--- src/rtl/butterfly_ctrl_if.sv ---
// rtl/butterfly_ctrl_if.sv - control/address bundle between the FFT sequencer and its datapath
interface butterfly_ctrl_if;
    logic       start;
    logic       busy;
    logic       done;
    logic [1:0] s;
    logic       load;
    logic       en_real;
    logic       en_imag;
    logic [2:0] stage;
    logic [3:0] bfly_idx;
    logic [4:0] addr_a;
    logic [4:0] addr_b;
    logic [3:0] tw_addr;
    logic       wb_valid;
    logic [4:0] wb_addr_a;
    logic [4:0] wb_addr_b;

    modport master (
        input  start,
        output busy, done, s, load, en_real, en_imag, stage, bfly_idx,
               addr_a, addr_b, tw_addr, wb_valid, wb_addr_a, wb_addr_b
    );

    modport slave (
        output start,
        input  busy, done, s, load, en_real, en_imag, stage, bfly_idx,
               addr_a, addr_b, tw_addr, wb_valid, wb_addr_a, wb_addr_b
    );
endinterface

--- src/rtl/butterfly_ctrl.sv ---
// rtl/butterfly_ctrl.sv - 32-point radix-2 FFT sequencer: 5 stages x 16 butterflies, 4 cycles each
module butterfly_ctrl (
    input  logic              clk,
    input  logic              reset,
    butterfly_ctrl_if.master  bus
);

    typedef enum logic [2:0] {IDLE, C0, C1, C2, CAPT, GAP, FLUSH} state_t;

    state_t     state, state_nxt;
    logic [2:0] stage, stage_nxt;
    logic [3:0] bfly_idx, bfly_nxt;
    logic       wb_valid;
    logic [4:0] wb_addr_a, wb_addr_b;

    logic [1:0] s_c;
    logic       load_c;
    logic       en_c;

    logic [4:0] half, half_mask, grp_base, addr_a, addr_b;
    logic [3:0] pos, grp, tw_addr;

    always_ff @(posedge clk or posedge reset) begin
        if (reset) state <= IDLE;
        else       state <= state_nxt;
    end

    always_ff @(posedge clk or posedge reset) begin
        if (reset) begin
            stage     <= 3'd0;
            bfly_idx  <= 4'd0;
            wb_valid  <= 1'b0;
            wb_addr_a <= 5'd0;
            wb_addr_b <= 5'd0;
        end else begin
            stage    <= stage_nxt;
            bfly_idx <= bfly_nxt;
            wb_valid <= (state == CAPT);
            if (state == CAPT) begin
                wb_addr_a <= addr_a;
                wb_addr_b <= addr_b;
            end
        end
    end

    always_comb begin
        state_nxt = state;
        stage_nxt = stage;
        bfly_nxt  = bfly_idx;
        s_c       = 2'd3;
        load_c    = 1'b0;
        en_c      = 1'b0;
        case (state)
            IDLE: begin
                if (bus.start) begin
                    state_nxt = C0;
                    stage_nxt = 3'd0;
                    bfly_nxt  = 4'd0;
                end
            end
            C0: begin
                s_c       = 2'd0;
                load_c    = 1'b1;
                state_nxt = C1;
            end
            C1: begin
                s_c       = 2'd1;
                state_nxt = C2;
            end
            C2: begin
                s_c       = 2'd2;
                state_nxt = CAPT;
            end
            CAPT: begin
                en_c = 1'b1;
                if (bfly_idx != 4'd15) begin
                    bfly_nxt  = bfly_idx + 4'd1;
                    state_nxt = C0;
                end else if (stage != 3'd4) begin
                    state_nxt = GAP;
                end else begin
                    state_nxt = FLUSH;
                end
            end
            // Bubble lets the final write-back of a stage retire before the next stage reads.
            GAP: begin
                stage_nxt = stage + 3'd1;
                bfly_nxt  = 4'd0;
                state_nxt = C0;
            end
            FLUSH: begin
                stage_nxt = 3'd0;
                bfly_nxt  = 4'd0;
                state_nxt = IDLE;
            end
            default: begin
                stage_nxt = 3'd0;
                bfly_nxt  = 4'd0;
                state_nxt = IDLE;
            end
        endcase
    end

    // Butterfly span halves each stage; the group base is grp*2*half expressed as a shift.
    always_comb begin
        half      = 5'd16 >> stage;
        half_mask = half - 5'd1;
        pos       = bfly_idx & half_mask[3:0];
        grp       = bfly_idx >> (3'd4 - stage);
        grp_base  = {1'b0, grp} << (3'd5 - stage);
        addr_a    = grp_base | {1'b0, pos};
        addr_b    = addr_a + half;
        tw_addr   = pos << stage;
    end

    assign bus.busy      = (state != IDLE);
    assign bus.done      = (state == FLUSH);
    assign bus.s         = s_c;
    assign bus.load      = load_c;
    assign bus.en_real   = en_c;
    assign bus.en_imag   = en_c;
    assign bus.stage     = stage;
    assign bus.bfly_idx  = bfly_idx;
    assign bus.addr_a    = addr_a;
    assign bus.addr_b    = addr_b;
    assign bus.tw_addr   = tw_addr;
    assign bus.wb_valid  = wb_valid;
    assign bus.wb_addr_a = wb_addr_a;
    assign bus.wb_addr_b = wb_addr_b;

endmodule

--- src/flat_wrapper.sv ---
// flat-port wrapper written by rule: the top's interface ports become plain ports
module butterfly_ctrl_flat 
  (clk, reset, bus_start, bus_busy, bus_done, bus_s, bus_load, bus_en_real, bus_en_imag, bus_stage, bus_bfly_idx, bus_addr_a, bus_addr_b, bus_tw_addr, bus_wb_valid, bus_wb_addr_a, bus_wb_addr_b);
  butterfly_ctrl_if bus_i ();
  input  logic clk;
  input  logic reset;
  input wire logic [$bits(bus_i.start)-1:0] bus_start;
  output wire logic [$bits(bus_i.busy)-1:0] bus_busy;
  output wire logic [$bits(bus_i.done)-1:0] bus_done;
  output wire logic [$bits(bus_i.s)-1:0] bus_s;
  output wire logic [$bits(bus_i.load)-1:0] bus_load;
  output wire logic [$bits(bus_i.en_real)-1:0] bus_en_real;
  output wire logic [$bits(bus_i.en_imag)-1:0] bus_en_imag;
  output wire logic [$bits(bus_i.stage)-1:0] bus_stage;
  output wire logic [$bits(bus_i.bfly_idx)-1:0] bus_bfly_idx;
  output wire logic [$bits(bus_i.addr_a)-1:0] bus_addr_a;
  output wire logic [$bits(bus_i.addr_b)-1:0] bus_addr_b;
  output wire logic [$bits(bus_i.tw_addr)-1:0] bus_tw_addr;
  output wire logic [$bits(bus_i.wb_valid)-1:0] bus_wb_valid;
  output wire logic [$bits(bus_i.wb_addr_a)-1:0] bus_wb_addr_a;
  output wire logic [$bits(bus_i.wb_addr_b)-1:0] bus_wb_addr_b;
  assign bus_i.start = bus_start;
  assign bus_busy = bus_i.busy;
  assign bus_done = bus_i.done;
  assign bus_s = bus_i.s;
  assign bus_load = bus_i.load;
  assign bus_en_real = bus_i.en_real;
  assign bus_en_imag = bus_i.en_imag;
  assign bus_stage = bus_i.stage;
  assign bus_bfly_idx = bus_i.bfly_idx;
  assign bus_addr_a = bus_i.addr_a;
  assign bus_addr_b = bus_i.addr_b;
  assign bus_tw_addr = bus_i.tw_addr;
  assign bus_wb_valid = bus_i.wb_valid;
  assign bus_wb_addr_a = bus_i.wb_addr_a;
  assign bus_wb_addr_b = bus_i.wb_addr_b;
  butterfly_ctrl u_core (.clk(clk), .reset(reset), .bus(bus_i));
endmodule
--- config.mk ---
export PLATFORM = ihp-sg13g2
export DESIGN_NAME = butterfly_ctrl_flat
export DESIGN_NICKNAME = d
export VERILOG_FILES = /design/src/rtl/butterfly_ctrl_if.sv /design/src/rtl/butterfly_ctrl.sv /design/src/flat_wrapper.sv
export SDC_FILE = /design/constraint.sdc
export NUM_CORES = 1
export LEC_CHECK = 0
export BUFFER_PORTS_ARGS = -buffer_cell sg13g2_buf_2
export CORE_MARGIN = 24
export CORE_UTILIZATION = 37
export DETAILED_ROUTE_END_ITERATION = 6
export PLACE_DENSITY = 0.67
export SYNTH_ARGS = -nofsm -noshare
export SYNTH_HDL_FRONTEND = slang
export SYNTH_SLANG_ARGS = --single-unit
--- constraint.sdc ---
create_clock -name clk -period 1.5 [get_ports clk]
set_input_delay 0.3 -clock clk [delete_from_list [all_inputs] [get_ports clk]]
set_output_delay 0.3 -clock clk [all_outputs]
set_load 0.02 [all_outputs]
==> out/qor.yml <==
status: "finished, final reports clean"
n_fill_cell: 353
synth_top_cell_area_share_pct: 45.69
netlist_area_um2: 2252
first_pass_iters: 4
end_kind: "primary output"
routed_wl_mm: 5.219
r2r_start: "u_core.state[1]$_DFFE_PP0P_"
drt_iter0_drc: 91
grt_pass1_wl_mm: 8.006
vias_per_cell: 6.077
core_area_um2: 5585
leakage_nw: 193.7
drc: 0
layout-drive-gt1-share_pct: 27.84
grt_pass1_vias: 1192
clkSinkCount: 21
synth_seq_cells: 21
fmax_mhz: 710.6
ioPinCount: 42
ant_nets: 0
timing.final.crit_share_pct: 93.82
vias: 1179
clockBufferDepth: 2
switching_share_pct: 14.44
clk_pin_slew_worst_paths_ns: 0.05
wl_metal4_um: 252
die_w_um: 126.0
min_period_ns: 1.407
crit_fanout: 8
grt_max_degree: 9
cts_htree_levels: 2
maxCapViolCount: 0
wl_per_cell_um: 26.90
diodes: 0
routed-wl-metal3_mm: 2.130
clkLatencyLatePin_ns: 0.19
postCtsSetupRepairBufs: 0
tritoncts: "done"
syn_inst: 142
yosysTopAreaCell: "dfrbpq_1"
power_frac_seq_pct: 72.3
fin_total_pwr_mw: 0.9889
powerDensity_nw_per_um2: 371.5
track_usage_pct: 4.656
p_sw_mw: 0.1428
setup_viol: 0
synth_nets: 145
drv_slew: 0
cts_buffers: 5
wirelength_metal2_mm: 2.836
report.final.hold_viol_count: 0
hpwl_mm: 4.235
tap_cells: 0
worst_pin_slew_ns: 0.2433
combPwrFrac_pct: 1.1
setup_tns_ns: 0
yosysUniqueCellTypes: 28
drv_fanout: 0
worst-r2r-cell-count: 6
yosys_warnings: 1
place_congestion: 0.4991
area_delta_synth_final_pct: 18.21
crit_type: "reg2out"
rsz0062_at_grt: "no"
critPathLaunchType: "register"
rr_endpoint: "u_core.bus.bfly_idx[1]$_DFFE_PP0P_"
crit_start: "u_core.bus.stage[0]$_DFFE_PP0P_"
die_area_um2: 15880
overflow: 0
hold_path_class: "reg2reg"
timing.reg2reg.setup_slack_ns: 0.41
p_int_mw: 0.8459
crit_end: "bus_addr_b[3]"
num_rows: 19
slew_headroom_pct: 90.30
fin_worst_skew_ns: 0.005254
die_height_um: 126.0
root_buffer: "buf_4"
synth.area.top_cells: "dfrbpq_1 (46%), mux2_1 (7.3%), o21ai_1 (6.4%)"
clockPowerShare_pct: 26.7
nNetsFinal: 196
synth_area_per_cell_um2: 15.86
io_buffers: 41
required_ns: 1.20
start_util_pct: 40.32
antenna_found_initial: 0
cp.arrival_ns: 1.11
synth_seq_area_share_pct: 45.69
ir_drop_v: 0.003816
## cells in the mapped netlist
cell,number
buf_16,1
nor2_1,9
or2_1,4
nor2b_1,3
nand2b_1,5
and2_1,3
mux2_1,9
xnor2_1,1
a22oi_1,6
a221oi_1,3
a21o_1,3
nand2_1,14
and2_2,1
inv_4,2
buf_4,2
nand3b_1,1
buf_8,1
nand2_2,1
inv_1,10
nand2b_2,1
o21ai_1,16
buf_2,3
a21oi_1,11
nand3_1,2
buf_1,2
nor2_2,2
nor3_1,5
dfrbpq_1,21
## timing repair
item	in CTS	in global routing
endpoints found under the setup margin	0	2
hold buffers	0	0
gates resized for setup	0	1
## cell type report
cell class	instances	area, um2	share of cell area, %
clock buffers	5	72.58	2.727
multi-input cells	100	1007	37.83
repair buffers	53	459.0	17.25
clock inverters	3	16.33	0.6135
inverters	12	76.20	2.863
flip-flops and latches	21	1031	38.72
## sequential cells by signal (all words and copies together) (netlist names)
name	cells
u_core.bus.bfly_idx	4
u_core.bus.stage	3
u_core.bus.wb_addr_a	5
u_core.bus.wb_addr_b	5
u_core.state	3
u_core.bus.wb_valid	1
## layout by cell type (no fill, tap or decap), types with 4 or more instances in the layout
cell      instances
or2_1             4
buf_1            12
nor2_1            9
buf_2            41
inv_1            13
dfrbpq_1         20
mux2_1            9
nor3_1            5
a22oi_1           6
o21ai_1          16
buf_4             5
a21oi_1          11
nand2_1          14
nand2b_1          5
## critical path, stage by stage (launching register included)
cell and delay, ns:
dfrbpq_1 0.24, buf_1 0.14, o21ai_1 0.14, nand2b_2 0.09, nor2_1 0.13, a21oi_1 0.06, buf_2 0.11
## how the worst min path moves through the flow
| stage | cells past startpoint | to | from |
|---|---|---|---|
| global route | 2 | u_core.bus.wb_addr_a[3]$_DFFE_PP0P_ | u_core.bus.wb_addr_a[3]$_DFFE_PP0P_ |
| global placement | 2 | u_core.bus.wb_addr_a[2]$_DFFE_PP0P_ | u_core.bus.wb_addr_a[2]$_DFFE_PP0P_ |
| detailed placement | 2 | u_core.bus.wb_addr_a[3]$_DFFE_PP0P_ | u_core.bus.wb_addr_a[3]$_DFFE_PP0P_ |
| CTS | 2 | u_core.bus.wb_addr_a[3]$_DFFE_PP0P_ | u_core.bus.wb_addr_a[3]$_DFFE_PP0P_ |
| floorplan | 2 | u_core.bus.wb_addr_b[3]$_DFFE_PP0P_ | u_core.bus.wb_addr_b[3]$_DFFE_PP0P_ |
| finish | 2 | u_core.bus.wb_addr_a[3]$_DFFE_PP0P_ | u_core.bus.wb_addr_a[3]$_DFFE_PP0P_ |
## metal layers
layer	vias up	part of all wire, %	global-route usage, %
Metal1	603	-	-
Metal2	529	54	12.62
Metal3	47	41	6.695
Metal4	0	4.8	0
Metal5	-	0	0
## kinds of logic (layout without fill, tap and decap cells)
logic type / count (synthesis) / count (layout) / synth area share [%]
and+or+nand+nor: 51 / 51 / 19.42
AOI/OAI and AO/OA: 39 / 39 / 17.40
DFF: 21 / 21 / 45.69
buffers and inverters: 21 / 73 / 9.590
muxes: 9 / 9 / 7.253
xor gates and xnor gates: 1 / 1 / 0.6447
## per-stage QoR
stage	instances	hold WS (ns)	setup WS, ns	cell area [um2]	util [%]
floorplan	142	0.3215	0.3778	2252	-
global placement	186	0.2742	0.3391	2571	46.04
detailed placement	186	0.2750	0.3150	2571	46.04
CTS	194	0.2881	0.09197	2660	47.63
global route	194	0.3100	0.001965	2662	47.66
finish	194	0.2843	0.09270	2662	47.66
## power by group through the flow
stage | logic, mW | clock network, mW | registers (mW)
2_1_floorplan | 0.00528 | 0 | 0.723
3_3_place_gp | 0.0103 | 0 | 0.723
3_5_place_dp | 0.0106 | 0 | 0.723
4_1_cts | 0.0105 | 0.272 | 0.714
5_1_grt | 0.0112 | 0.299 | 0.713
6_report | 0.0104 | 0.264 | 0.715
No activity file was read; power rests on OpenSTA's default activity.
